## src/rtl/dma_req_arbiter_pkg.sv

```systemverilog
// Shared types and constants for the DMA request arbiter.
// MAX_BURST must match the IO device buffer depth.
package dma_pkg;
    localparam int DMA_DATA_W    = 32;
    localparam int DMA_ADDR_W    = 9;
    localparam int DMA_MAX_BURST = 31;
    localparam int DMA_CNT_W     = 5;

    typedef enum logic [1:0] {
        ST_IDLE,
        ST_GRANT,
        ST_XFER,
        ST_DONE
    } dma_state_t;
endpackage

```

## src/rtl/dma_req_arbiter_rr_picker.sv

```systemverilog
// Combinational round-robin picker: first requester above i_rr_ptr, with wrap.
module dma_rr_picker #(
    parameter int N_DEV = 2
) (
    input  logic [N_DEV-1:0] i_req,
    input  logic [2:0]       i_rr_ptr,
    output logic [2:0]       o_grant,
    output logic             o_valid
);

    // Offset i walks rr_ptr+1 upward; j matches it directly or after one wrap.
    always_comb begin
        o_grant = '0;
        o_valid = 1'b0;
        for (int i = 0; i < N_DEV; i++) begin
            for (int j = 0; j < N_DEV; j++) begin
                if (!o_valid && i_req[j] &&
                    ((int'(i_rr_ptr) + 1 + i == j) || (int'(i_rr_ptr) + 1 + i == j + N_DEV))) begin
                    o_valid = 1'b1;
                    o_grant = 3'(j);
                end
            end
        end
    end

endmodule

```

## src/rtl/dma_req_arbiter.sv

```systemverilog
// Round-robin DMA arbiter moving device buffer words into memory at per-channel addresses.
// Optional DMA_DONE_IRQ_EN adds done_irq/done_cnt completion reporting.
module dma_req_arbiter import dma_pkg::*; #(
    parameter int N_DEV     = 2,
    parameter int ADDR_W    = DMA_ADDR_W,
    parameter int DATA_W    = DMA_DATA_W,
    parameter int MAX_BURST = DMA_MAX_BURST
) (
    input  logic              clk,
    input  logic              rst_n,
    input  logic [N_DEV-1:0]  dev_req,
    input  logic [DATA_W-1:0] dev_rdata,
    output logic [N_DEV-1:0]  dev_ack,
    output logic [ADDR_W-1:0] mem_addr,
    output logic [DATA_W-1:0] mem_wdata,
    output logic              mem_we,
    input  logic              mem_ready,
    input  logic              cfg_we,
    input  logic [2:0]        cfg_chan,
    input  logic [ADDR_W-1:0] cfg_addr,
    output logic              cfg_err,
    output logic              busy,
    output logic [2:0]        grant_id
`ifdef DMA_DONE_IRQ_EN
    ,
    output logic              done_irq,
    output logic [4:0]        done_cnt
`endif
);

    dma_state_t           r_state;
    logic [2:0]           r_grant;
    logic [2:0]           r_rr_ptr;
    logic [DMA_CNT_W-1:0] r_word_cnt;
    logic [ADDR_W-1:0]    r_chan_addr [N_DEV];
    logic                 r_cfg_err;

    logic [2:0]           w_pick_grant;
    logic                 w_pick_valid;
    logic                 w_req_g;
    logic [ADDR_W-1:0]    w_base_g;
    logic                 w_wr;
    logic                 w_accept;
    logic                 w_last;
    logic                 w_cfg_ok;

    dma_rr_picker #(.N_DEV(N_DEV)) u_pick (
        .i_req    (dev_req),
        .i_rr_ptr (r_rr_ptr),
        .o_grant  (w_pick_grant),
        .o_valid  (w_pick_valid)
    );

    always_comb begin
        w_req_g  = 1'b0;
        w_base_g = '0;
        for (int i = 0; i < N_DEV; i++) begin
            if (r_grant == 3'(i)) begin
                w_req_g  = dev_req[i];
                w_base_g = r_chan_addr[i];
            end
        end
    end

    // Write is held while mem_ready is low: address and popped data cannot move.
    assign w_wr      = (r_state == ST_XFER) && w_req_g;
    assign w_accept  = w_wr && mem_ready;
    assign w_last    = (r_word_cnt == DMA_CNT_W'(MAX_BURST - 1));
    assign mem_we    = w_wr;
    assign mem_addr  = w_wr ? w_base_g + ADDR_W'(r_word_cnt) : '0;
    assign mem_wdata = w_wr ? dev_rdata : '0;

    always_comb begin
        dev_ack = '0;
        for (int i = 0; i < N_DEV; i++)
            dev_ack[i] = w_accept && (r_grant == 3'(i));
    end

    // Base of the channel in flight is locked until the grant retires.
    assign w_cfg_ok = cfg_we && ({1'b0, cfg_chan} < 4'(N_DEV)) &&
                      !((cfg_chan == r_grant) && (r_state != ST_IDLE));

    always_ff @(posedge clk or negedge rst_n) begin
        if (!rst_n) begin
            r_state    <= ST_IDLE;
            r_grant    <= '0;
            r_rr_ptr   <= 3'(N_DEV - 1);
            r_word_cnt <= '0;
            r_cfg_err  <= 1'b0;
            for (int i = 0; i < N_DEV; i++) r_chan_addr[i] <= '0;
        end else begin
            r_cfg_err <= cfg_we && !w_cfg_ok;
            case (r_state)
                ST_IDLE: begin
                    if (w_pick_valid) begin
                        r_grant    <= w_pick_grant;
                        r_word_cnt <= '0;
                        r_state    <= ST_GRANT;
                    end
                end
                ST_GRANT: r_state <= ST_XFER;
                ST_XFER: begin
                    if (!w_req_g) begin
                        r_state <= ST_DONE;
                    end else if (mem_ready) begin
                        r_word_cnt <= r_word_cnt + 1'b1;
                        if (w_last) r_state <= ST_DONE;
                    end
                end
                ST_DONE: begin
                    r_rr_ptr <= r_grant;
                    r_state  <= ST_IDLE;
                end
                default: r_state <= ST_IDLE;
            endcase
            for (int i = 0; i < N_DEV; i++) begin
                if ((r_state == ST_DONE) && (r_grant == 3'(i)))
                    r_chan_addr[i] <= r_chan_addr[i] + ADDR_W'(r_word_cnt);
                if (w_cfg_ok && (cfg_chan == 3'(i)))
                    r_chan_addr[i] <= cfg_addr;
            end
        end
    end

    assign cfg_err  = r_cfg_err;
    assign busy     = (r_state != ST_IDLE);
    assign grant_id = r_grant;

`ifdef DMA_DONE_IRQ_EN
    logic [4:0] r_done_cnt;

    always_ff @(posedge clk or negedge rst_n) begin
        if (!rst_n)                  r_done_cnt <= '0;
        else if (r_state == ST_DONE) r_done_cnt <= 5'(r_word_cnt);
    end

    assign done_irq = (r_state == ST_DONE) && (r_word_cnt != '0);
    assign done_cnt = r_done_cnt;
`endif

endmodule

```

## config.mk

```make
export PLATFORM = ihp-sg13g2
export DESIGN_NAME = dma_req_arbiter
export DESIGN_NICKNAME = d
export VERILOG_FILES = /design/src/rtl/dma_req_arbiter_pkg.sv /design/src/rtl/dma_req_arbiter_rr_picker.sv /design/src/rtl/dma_req_arbiter.sv
export SDC_FILE = /design/constraint.sdc
export NUM_CORES = 1
export LEC_CHECK = 0
export CAP_MARGIN = 10
export CORE_ASPECT_RATIO = 0.5
export CORE_UTILIZATION = 30
export DETAILED_ROUTE_END_ITERATION = 7
export DONT_BUFFER_PORTS = 1
export PLACE_DENSITY = 0.53
export REMOVE_ABC_BUFFERS = 1
export SLEW_MARGIN = 20
export SYNTH_ARGS = -nofsm -noshare
export SYNTH_HDL_FRONTEND = slang
export SYNTH_SLANG_ARGS = --single-unit
```

## constraint.sdc

```tcl
create_clock -name clk -period 1.4 [get_ports clk]
set_input_delay 0.14 -clock clk [delete_from_list [all_inputs] [get_ports clk]]
set_output_delay 0.14 -clock clk [all_outputs]
set_load 0.05 [all_outputs]
```

# [Word level (Yosys, flattened, before mapping)]
# Index checks and enable logic that the tools add are counted.
[totals] input_bits=50 elab_cells=98 register_bits=32
[op_classes] reduce_logical=40 addsub=6 n_mux=26 n_eq_ne=18 n_lt_le_gt_ge=1
[op_table] cell="$eq 32x3->1 const B" n=4
[op_table] cell="$eq 32x2->1 const B" n=2
[op_table] cell="$logic_not 32->1" n=2
[op_table] cell="$mux 9" n=7
[op_table] cell="$add 32x2->32 const B" n=1
[op_table] cell="$mux 32" n=1
[op_table] cell="$add 9x5->9" n=3
[op_table] cell="$logic_and 1x1->1" n=19
[op_table] cell="$mux 5" n=3
[op_table] cell="$pmux 5 s2" n=1
[op_table] cell="$mux 1" n=9
[op_table] cell="$mux 2" n=4
[op_table] cell="$pmux 2 s4" n=1
[op_table] cell="$reduce_bool 2->1" n=4
[op_table] cell="$eq 3x1->1 const B" n=2
[op_table] cell="$logic_not 3->1" n=2
[op_table] cell="$ne 3x3->1 const B" n=2
[op_table] cell="$add 5x1->5 const B" n=1
[op_table] cell="$eq 5x5->1 const B" n=1
[op_table] cell="$logic_not 1->1" n=5
[op_table] cell="$add 3x1->4 const B" n=1
[op_table] cell="$eq 2x2->1 const B" n=2
[op_table] cell="$logic_or 1x1->1" n=4
[op_table] cell="$ne 2x2->1 const B" n=2
[op_table] cell="other kinds (8)" n=8

# [Logic depth before layout (Yosys ltp)]
# Gate-level depths: netlist of run 1.
[logic_depth] word_depth=19 depth_mapped=10 depth_no_buf=8

# [Cells and area by module]
# A second synthesis of run 1 with hierarchy kept.
[unflattened] hier_cells=404 hier_area_um2=5319.5
[by_module_without_submodules] module="dma_req_arbiter" instances=1 seq_area_each_um2=1567.6 cells_each=394 area_per_inst_um2=5237.8
[by_module_without_submodules] module="dma_rr_picker" instances=1 seq_area_each_um2=0.0 cells_each=10 area_per_inst_um2=81.6

# [Worst setup path before layout of run 1]
# OpenSTA, ideal clock, no wires.
[synth_path] path_kind="flip-flop to output port" start="register r_grant[0], in the netlist grant_id[0]" end="output port mem_addr[7]" t_required_ns=1.260 n_path_buf=2 stages_incl_launch_ff=9 t_arrival_ns=1.684 slack_ns=-0.424 cell_sequence="dfrbpq_1 buf_16 mux2_1 and2_1 a221oi_1 buf_2 a221oi_1 or2_1 nor3_1"
[synth_between] elab_chain_len=5 word_cells_on_any_way=9 classes_between="add/sub (1); eq/ne (1); mux (5); reduce/logical (2)"
[synth_rtl] item="start, declared" line_no="dma_req_arbiter.sv:32" rtl="logic [2:0] r_grant;"
[synth_rtl] item="start signal, assigned" line_no="dma_req_arbiter.sv:96" rtl="r_grant <= w_pick_grant;"
[synth_rtl] item="$logic_not 3->1" line_no="dma_req_arbiter.sv:58" rtl="if (r_grant == 3'(i)) begin"
[synth_rtl] item="$mux 9 or $mux 1 (tied branches) (2 in a row)" line_no="dma_req_arbiter.sv:58"
[synth_rtl] item="$add 9x5->9 or $logic_and 1x1->1 (tied branches)" line_no="dma_req_arbiter.sv:70, dma_req_arbiter.sv:66"
[synth_rtl] item="$mux 9 (*)" line_no="dma_req_arbiter.sv:70" rtl="assign mem_addr = w_wr ? w_base_g + ADDR_W'(r_word_cnt) : '0;"
[synth_rtl] item="end, declared" line_no="dma_req_arbiter.sv:14" rtl="output logic [ADDR_W-1:0] mem_addr,"
# Every way passes the cells marked *; elsewhere a longest branch is shown, timed or not.

# [Final worst setup path of run 1]
[layout_path] start="register r_grant[0], in the netlist grant_id[0]" end="output port mem_addr[8]"
# Same word-level chain as after synthesis.

==> results of run 1 <==
-- cell families after synthesis --
kind of cell              Yosys count  synth area share
muxes                              15            0.0548
and+or+nand+nor                   210             0.369
buffers and inverters              47            0.0952
xor gates and xnor gates           23            0.0664
DFF                                28             0.273
AOI/OAI and AO/OA                  69             0.140
other                               1           0.00144
-- power by group --
part	total, µW	switching, µW	internal [µW]
Combinational	3650	1940	1710
Clock	467	202	264
Sequential	1740	216	1520
-- cells in the final DEF (no fill, tap or decap) --
cell type	n
nand3_1	18
nand2_1	44
nand2b_2	1
buf_8	54
a21o_1	2
o21ai_1	29
nor4_1	3
nor2b_1	3
mux2_1	11
a21oi_2	3
and2_1	47
nand3b_1	3
nand2_2	1
dfrbpq_1	26
or2_1	7
buf_4	6
inv_4	1
and4_1	1
xnor2_1	12
a22oi_1	12
a21oi_1	14
a221oi_1	9
and3_1	8
xor2_1	11
nor3_2	2
inv_1	10
dfrbpq_2	2
buf_2	14
nand2b_1	6
or4_1	2
or3_1	3
nor2_1	34
nor2_2	6
nand4_1	10
tielo	2
nor3_1	11
mux2_2	4
buf_1	65
-- stage by stage --
step | util | cell area, µm²
2_1_floorplan | - | 4620
6_report | 0.418 | 6640
4_1_cts | 0.412 | 6530
3_3_place_gp | 0.395 | 6260
3_5_place_dp | 0.395 | 6260
5_1_grt | 0.418 | 6640
-- timing repair --
action,in CTS,in global routing
setup buffers,6,15
setup endpoints to repair,41,50
hold endpoints to repair,0,0
pin swaps,10,8
gates resized for setup,24,14
cloned,0,0
-- sequential cells by signal (all words and copies together), names as in the netlist --
name         count
cfg_err          1
grant_id         1
r_chan_addr     18
r_rr_ptr         1
r_state          2
r_word_cnt       5
-- worst paths after layout --
check                                          start                     endpoint  slack [ns]  cells past startpoint
max                          grant_id[0]$_DFFE_PN0P_                  mem_addr[8]       -0.18                      9
min                                       dev_req[0]      grant_id[0]$_DFFE_PN0P_        0.06                      1
max reg2reg                r_word_cnt[0]$_DFFE_PN0P_  r_chan_addr[17]$_DFFE_PN0P_        0.07                      8
min reg2reg                  r_rr_ptr[0]$_DFFE_PN1P_      r_rr_ptr[0]$_DFFE_PN1P_        0.31                      2
max in group asynchronous                      rst_n   r_chan_addr[6]$_DFFE_PN0P_        1.27                      0
min in group asynchronous                      rst_n    r_word_cnt[1]$_DFFE_PN0P_        0.09                      0
-- worst reg2reg max path, stage by stage, from the launching register on --
cell and delay, ns:
dfrbpq_1 0.25, buf_2 0.13, and2_1 0.13, a221oi_1 0.09, a221oi_1 0.15, buf_2 0.15
o21ai_1 0.08, or4_1 0.19, nand3_1 0.04
-- routing by layer --
metal   global-route usage  up-vias  share of wire
Metal5                   0        -              0
Metal4                   0        0          0.027
Metal3               0.116       57           0.52
Metal2               0.135     1334           0.45
Metal1                   -     1566              -
-- layout make-up --
cell class	instances	area share
multi-input combinational	317	0.485
timing repair buffer	134	0.278
sequential	28	0.207
clock buffer	5	0.0178
inverter	11	0.00984
tie	2	0.00219
==> key figures, run 1 <==
Worst setup path
  – Worst setup path category: flop to output pin
  – Crit-path cells: buf_8 -> mux2_1 -> and2_1 -> a221oi_1 -> buf_4 -> a221oi_1 -> or2_1 -> o21ai_1 -> buf_8
  – Slowest-stage cell, CP: dfrbpq_2
  – Buffers & Inverters on Critical Path: 3
  – Crit path launch type: flop
  – CP peak stage delay: 0.19 ns
  – CP delay by family, top: buffers and inverters
  – CP Capture Type: output pin
  – Worst EP required: 1.26 ns
  – Arr. time, crit path: 1.44 ns
  – CP max FO: 7

Routing
  – Avg Vias per Cell: 5.95
  – DRT Wirelength: 13.2 mm
  – Metal4 routed WL: 354 µm
  – DRC errors left: 0
  – Post-DRT Antenna Nets: 0
  – First DRT Iteration DRCs: 148
  – First-pass iteration count of the detailed router: 4
  – DR WL/cell: 26.5 µm
  – Routed vias: 2,957
  – DRT Metal2 WL: 5.93 mm
  – DR WL Metal3: 6.88 mm

Logic synthesis
  – Synth Cell Area: 5030 µm²
  – Ys flop type: dfrbpq_1
  – Synth Instances: 393
  – Largest area contributor in the netlist: dfrbpq_1
  – Sequential share of the synthesized area: 0.273
  – Avg Inst Size Synth: 12.8 µm²
  – Top post-synthesis cells by count: and2_1, nand2_1, nor2_1, o21ai_1, dfrbpq_1
  – Distinct cells, synth: 35
  – Yosys top cell area share: 0.273
  – Most numerous cell in the Yosys netlist: and2_1
  – Top cells by area, synth: dfrbpq_1, and2_1, nand2_1
  – Synth warn: 1
  – #FFs+latches synth: 28

Clock tree
  – Root Buffer: buf_8
  – Max Root-Sink Buffers: 2
  – Hold buffer count at cts: 0
  – TritonCTS clock tree: built
  – Cts bufs inserted: 5
  – Clock latency on the worst-skew pair: 0.15 ns
  – Clock sinks: 28
  – Clk slew on worst S/H paths: 0.03 ns
  – CTS H-Tree Depth: 2

Floorplanning
  – Row cnt: 23
  – Die ar.: 27,600 µm²
  – Core area: 15,900 µm²
  – Chip width: 218 µm
  – Number of placed I/O pins: 99
  – Die Y: 127 µm
  – Initial core utilization: 0.317
  – Tapcell count: 0

Status
  – Violated checks: negative setup slack
  – Status: complete, but fails checks

Pwr
  – Leak pwr: 0.626 µW
  – PwrDens: 883 nW/µm²
  – Worst vdd ir: 12.1 mV
  – Overall power: 5860 µW

Worst hold path
  – Hold Crit Class: primary input to flop

Timing
  – Worst slew pin tran: 0.229 ns
  – RSZ-0062 raised after global routing: yes
  – Min cycle time layout: 1.58 ns
  – Setup ws final: -0.175 ns
  – Fin. Hold Viols: 0
  – Final setup viols: 8
  – Slew Viols, Final: 0
  – Slew headroom: 0.909
  – Max-fanout violation count: 0
  – FMAX: 635 MHz
  – Clock skew: 0.00205 ns
  – Worst Hold Slack: 0.0610 ns
  – Setup TNS Final: -0.959 ns
  – Final period util: 1.13

Final layout
  – FF/Latch Area: 1380 µm²
  – Final net count: 549
  – Fill cells: 999
  – Layout cell share with drive strength beyond 1: 0.189
  – Non-Filler Instances: 497
  – Area grow syn2layout: 31.9%
  – Multi-input logic area: 3220 µm²
  – N_diodes: 0

Place
  – Dpl hpwl: 11.0 mm
  – Placed insts: 481
  – Port bufs: 0
  – Pre-CTS setup slack: -0.0420 ns
  – Final Wtd Congestion: 0.565

GRT
  – Initial antenna violation count: 0
  – GR Overflow Total: 0
  – First-pass GRT wire length: 19.9 mm
  – Largest net degree at the start of global routing: 29
  – Tot GR Track Use: 0.0624
  – Vias in the first global route: 2,998

Run
  – Max Cap Viol: 0
No activity file was read; power rests on OpenSTA's default activity.
==> run 2, diff against run 1 <==
CAP_MARGIN = 15   (was 10)
CORE_UTILIZATION = 62   (was 30)
PLACE_DENSITY = 0.89   (was 0.53)
==> run 2 against run 1 <==
  * The flow still finishes with violations (negative setup slack)
  * Total power grew 19%
  * Die area decreased by 42%
  * Via count rose by 42%
  * Non-clock buffer count grew 19
  * Critical path depth up 1
  * Global-route usage rose by 8.8 points
  * Register-to-register slack worse by 0.43 ns
  * Combinational power up 32%
  * Sequential power increased by 5%
  * Core utilization up 52 points
  * First-iteration DRC count grew to 6.9 times the previous value
  * Sequential share of layout area decreased by 1.5 points
==> key figures, run 2 (same netlist as run 1, synthesis figures left out) <==
Status
  – Status: complete, but fails checks
  – Violated checks: negative setup slack

Clock tree
  – Clock sinks: 28
  – Cts bufs inserted: 5
  – CTS H-Tree Depth: 2
  – Root Buffer: buf_4
  – Clock latency on the worst-skew pair: 0.21 ns
  – TritonCTS clock tree: built
  – Max Root-Sink Buffers: 2
  – Clk slew on worst S/H paths: 0.06 ns

Floorplanning
  – Die ar.: 16,000 µm²
  – Initial core utilization: 0.656
  – Die Y: 98.7 µm
  – Row cnt: 16
  – Number of placed I/O pins: 99
  – Tapcell count: 0
  – Core area: 7660 µm²
  – Chip width: 162 µm

GRT
  – Initial antenna violation count: 0
  – Vias in the first global route: 3,583
  – Tot GR Track Use: 0.151
  – First-pass GRT wire length: 27.0 mm
  – GR Overflow Total: 0
  – Largest net degree at the start of global routing: 29

Worst setup path
  – CP Capture Type: output pin
  – Worst EP required: 1.26 ns
  – Reg2reg start: grant_id[0]$_DFFE_PN0P_
  – R2r endpoint: r_word_cnt[3]$_DFFE_PN0P_
  – Crit path launch type: flop
  – Arr. time, crit path: 1.72 ns
  – Worst setup path category: flop to output pin
  – Register-to-register path setup slack: -0.36 ns
  – Worst R2R Path Depth: 15
  – CP max FO: 5

Pwr
  – Worst vdd ir: 19.3 mV
  – PwrDens: 975 nW/µm²
  – Overall power: 6990 µW
  – Leak pwr: 0.140 µW

Routing
  – DR WL/cell: 41.6 µm
  – Avg Vias per Cell: 8.11
  – Post-DRT Antenna Nets: 0
  – DRC errors left: 0
  – First DRT Iteration DRCs: 1,016
  – Routed vias: 4,185
  – First-pass iteration count of the detailed router: 5
  – DRT Wirelength: 21.4 mm

Timing
  – Worst Hold Slack: 0.00970 ns
  – Final period util: 1.33
  – Max-fanout violation count: 0
  – Worst slew pin tran: 0.291 ns
  – Min cycle time layout: 1.86 ns
  – FMAX: 538 MHz
  – Slew Viols, Final: 0
  – RSZ-0062 raised after global routing: yes
  – Setup ws final: -0.457 ns
  – Final setup viols: 59
  – Clock skew: 0.00504 ns
  – Fin. Hold Viols: 0
  – Slew headroom: 0.884

Worst hold path
  – Hold worst-path end: cfg_err$_DFF_PN0_
  – Hold Crit Class: primary input to flop
  – Hold Path Depth: 1
  – Hold Startpoint: cfg_we

Final layout
  – Most frequent cells in the layout: buf_1, buf_8, nand2_1
  – Fill cells: 114
  – Area grow syn2layout: 42.4%
  – Layout cell share with drive strength beyond 1: 0.264
  – FF/Latch Area: 1380 µm²
  – Max reg flops: 18
  – N_diodes: 0
  – Largest regs: r_chan_addr (18), r_word_cnt (5), r_state (2)
  – Final net count: 568
  – Non-Filler Instances: 516
  – Largest Register: r_chan_addr
  – Multi-input logic area: 3270 µm²

Place
  – Port bufs: 0
  – Dpl hpwl: 11.5 mm
  – Final Wtd Congestion: 0.559
  – Placed insts: 472

Run
  – Max Cap Viol: 0
-- run 2: cell count changes in the layout (fill, tap and decap cells not counted), moves of 2 or more --
cell / before / now
buf_4: 6 / 10
and2_1: 47 / 35
nor2_2: 6 / 8
buf_2: 14 / 22
nor2_1: 34 / 32
nand2_1: 44 / 42
and2_2: 0 / 12
buf_1: 65 / 60
nand2_2: 1 / 3
buf_16: 0 / 5
buf_8: 54 / 60
-- run 2: critical path: stages, from the launching register on --
cell      delay (ns)
dfrbpq_2        0.23
buf_2           0.09
mux2_1          0.17
and2_1          0.10
a221oi_1        0.11
buf_4           0.16
buf_1           0.09
a221oi_1        0.11
or2_1           0.15
o21ai_1         0.15
buf_8           0.13
-- run 2: final cells by class --
class | count | area share
Multi-Input combinational cell | 317 | 0.456
Timing Repair Buffer | 153 | 0.330
Sequential cell | 28 | 0.192
Clock buffer | 5 | 0.0101
Inverter | 11 | 0.00912
Tie cell | 2 | 0.00203
-- run 2: worst max-delay path by stage --
| stage | start | to | cells after the start |
|---|---|---|---|
| after floorplan | grant_id[0]$_DFFE_PN0P_ | mem_addr[7] | 5 |
| after global placement | grant_id[0]$_DFFE_PN0P_ | mem_addr[7] | 8 |
| after detailed placement | grant_id[0]$_DFFE_PN0P_ | mem_addr[5] | 9 |
| after CTS | grant_id[0]$_DFFE_PN0P_ | mem_addr[5] | 9 |
| after global routing | grant_id[0]$_DFFE_PN0P_ | mem_addr[3] | 11 |
| final | grant_id[0]$_DFFE_PN0P_ | mem_addr[8] | 10 |
-- run 2: stage by stage --
stage	TNS (ns)	setup slack (ns)	cell area (µm²)	util
3_3_place_gp	-0.0374	-0.0179	6190	0.808
4_1_cts	-4.91	-0.226	6760	0.882
6_report	-15.81	-0.457	7160	0.935
3_5_place_dp	-1.21	-0.0964	6190	0.808
2_1_floorplan	-18.96	-0.794	4620	-
5_1_grt	-17.98	-0.538	7160	0.935
-- run 2: power breakdown --
part / internal [µW] / switching [µW] / total (µW)
sequential: 1520 / 312 / 1830
clock: 133 / 204 / 337
combinational: 2200 / 2620 / 4820
-- run 2: metal layers --
metal | routed length (µm) | GRT usage | share of wire
Metal5 | 459 | 0 | 0.021
Metal4 | 4410 | 0.0468 | 0.21
Metal3 | 8750 | 0.222 | 0.41
Metal2 | 7820 | 0.359 | 0.36
-- run 2: repair_timing --
item	4_1_cts	5_1_grt
hold buffers	1	0
setup endpoints to repair	60	63
pin swaps	40	28
setup buffers	17	21
resized for setup	45	53
hold endpoints to repair	1	0
==> run 3, diff against run 2 <==
TNS_END_PERCENT = 30   (was unset)
==> run 3 against run 2 <==
  * Clock power down 6%
  * Clock skew up 0.0030 ns
  * Highest routed layer unchanged
  * Core utilization shrank 4.4 points
  * The flow still finishes with violations (negative setup slack)
==> key figures, run 3 (same netlist as run 1, synthesis figures left out) <==
Status
  – Status: complete, but fails checks
  – Violated checks: negative setup slack

Pwr
  – Leak pwr: 0.144 µW
  – P_int: 3580 µW
  – Gate power share: 0.661
  – Worst vdd ir: 21.9 mV
  – PwrDens: 916 nW/µm²
  – Clock share of power: 0.051
  – Sequential power share: 0.288
  – Switching Share: 0.428
  – P_sw: 2680 µW

Clock tree
  – Cts bufs inserted: 5
  – Clock sinks: 28
  – TritonCTS clock tree: built
  – Clock latency on the worst-skew pair: 0.21 ns
  – Max Root-Sink Buffers: 2
  – Clk slew on worst S/H paths: 0.05 ns
  – Root Buffer: buf_4
  – CTS H-Tree Depth: 2

Timing
  – Final setup viols: 53
  – Slew Viols, Final: 0
  – Min cycle time layout: 1.76 ns
  – FMAX: 568 MHz
  – Max-fanout violation count: 0
  – RSZ-0062 raised after global routing: yes
  – Slew headroom: 0.905
  – Worst slew pin tran: 0.238 ns
  – Fin. Hold Viols: 0
  – Setup TNS Final: -6.67 ns
  – Setup ws final: -0.361 ns
  – Final period util: 1.26
  – Clock skew: 0.00807 ns

Worst setup path
  – Worst EP required: 1.26 ns
  – Crit path launch type: flop
  – CP max FO: 5
  – Worst setup path category: flop to output pin
  – Arr. time, crit path: 1.62 ns
  – CP Capture Type: output pin

Routing
  – DRT Wirelength: 16.4 mm
  – First DRT Iteration DRCs: 532
  – Routed vias: 3,728
  – Avg Vias per Cell: 7.50
  – DRC errors left: 0
  – First-pass iteration count of the detailed router: 4
  – Post-DRT Antenna Nets: 0
  – DR WL/cell: 32.9 µm

GRT
  – Initial antenna violation count: 0
  – Vias in the first global route: 3,251
  – Largest net degree at the start of global routing: 29
  – First-pass GRT wire length: 23.3 mm
  – GR Overflow Total: 0
  – Tot GR Track Use: 0.128

Place
  – Port bufs: 0
  – Dpl hpwl: 11.5 mm
  – Final Wtd Congestion: 0.559
  – Placed insts: 472

Floorplanning
  – Chip width: 162 µm
  – Initial core utilization: 0.656
  – Die Y: 98.7 µm
  – Tapcell count: 0
  – Row cnt: 16
  – Die ar.: 16,000 µm²
  – Number of placed I/O pins: 99
  – Core area: 7660 µm²

Final layout
  – Max reg flops: 18
  – Largest Register: r_chan_addr
  – Area grow syn2layout: 35.8%
  – Non-Filler Instances: 497
  – Most frequent cells in the layout: buf_1, buf_8, nand2_1
  – Most common cell after layout, fill and taps aside: buf_1
  – Layout cell share with drive strength beyond 1: 0.235
  – N_diodes: 0
  – Largest regs: r_chan_addr (18), r_word_cnt (5), r_state (2)
  – Final net count: 549

Worst hold path
  – Hold Crit Class: primary input to flop

Run
  – Max Cap Viol: 0
-- run 3: changes by cell type in the layout (fill, tap and decap cells not counted), moves of 3 or more --
cell / previous run / this run
buf_4: 10 / 7
buf_2: 22 / 18
buf_1: 60 / 57
buf_8: 60 / 52
-- run 3: layer usage --
| layer | wire length (µm) | GRT usage | up-vias |
|---|---|---|---|
| Metal3 | 7090 | 0.196 | 458 |
| Metal1 | - | - | 1566 |
| Metal5 | 166 | 0.000222 | - |
| Metal2 | 6690 | 0.320 | 1659 |
| Metal4 | 2410 | 0.0142 | 45 |
-- run 3: path summary, 6_finish.rpt --
kind / end / from / cells past startpoint / slack, ns
max in group asynchronous: r_chan_addr[0]$_DFFE_PN0P_ / rst_n / 0 / 1.34
hold reg to reg: r_state[1]$_DFFE_PN0P_ / r_state[1]$_DFFE_PN0P_ / 1 / 0.34
min in group asynchronous: r_chan_addr[3]$_DFFE_PN0P_ / rst_n / 0 / 0.03
hold / removal: cfg_err$_DFF_PN0_ / cfg_we / 1 / 0.01
setup / recovery: mem_addr[8] / grant_id[0]$_DFFE_PN0P_ / 8 / -0.36
setup reg to reg: r_chan_addr[6]$_DFFE_PN0P_ / r_word_cnt[1]$_DFFE_PN0P_ / 7 / -0.09
-- run 3: power groups by stage --
stage          sequential [µW]  clock (µW)  combinational, µW
4_1_cts                   1780         310               3780
6_report                  1800         318               4130
2_1_floorplan             1820           0               1870
3_3_place_gp              1760           0               3180
3_5_place_dp              1790           0               3360
5_1_grt                   1830         338               4340
-- run 3: worst max-delay path, stage by stage, from the launching register on --
cell and delay [ns]:
dfrbpq_2 0.25, buf_2 0.11, mux2_1 0.18, a221oi_1 0.20, buf_4 0.16, a221oi_1 0.11
or2_1 0.15, o21ai_1 0.14, buf_8 0.13
-- run 3: cell type report --
type	instances	area [µm²]
tie cells	2	14.5
inverters	11	65.3
multi-input cells	317	3270
fillers	178	836
flip-flops and latches	28	1370
repair buffers	134	2030
clock buffers	5	72.6
-- run 3: what timing repair did --
action,in CTS,in global routing
pin swaps,47,14
hold endpoints to repair,1,0
gates resized for setup,38,30
hold buffers,1,0
setup buffers,10,9
endpoints found under the setup margin,60,62
-- run 3: metrics by stage --
| stage | area, µm² | hold slack, ns | total power, µW | setup WS, ns | utilization |
|---|---|---|---|---|---|
| finish | 6830 | 0.0142 | 6250 | -0.361 | 0.891 |
| global route | 6830 | 0.00903 | 6510 | -0.453 | 0.891 |
| CTS | 6630 | 0.0165 | 5860 | -0.227 | 0.865 |
| detailed placement | 6190 | 0.216 | 5150 | -0.0964 | 0.808 |
| global placement | 6190 | 0.215 | 4940 | -0.0179 | 0.808 |
| floorplan | 4620 | 0.212 | 3690 | -0.794 | - |
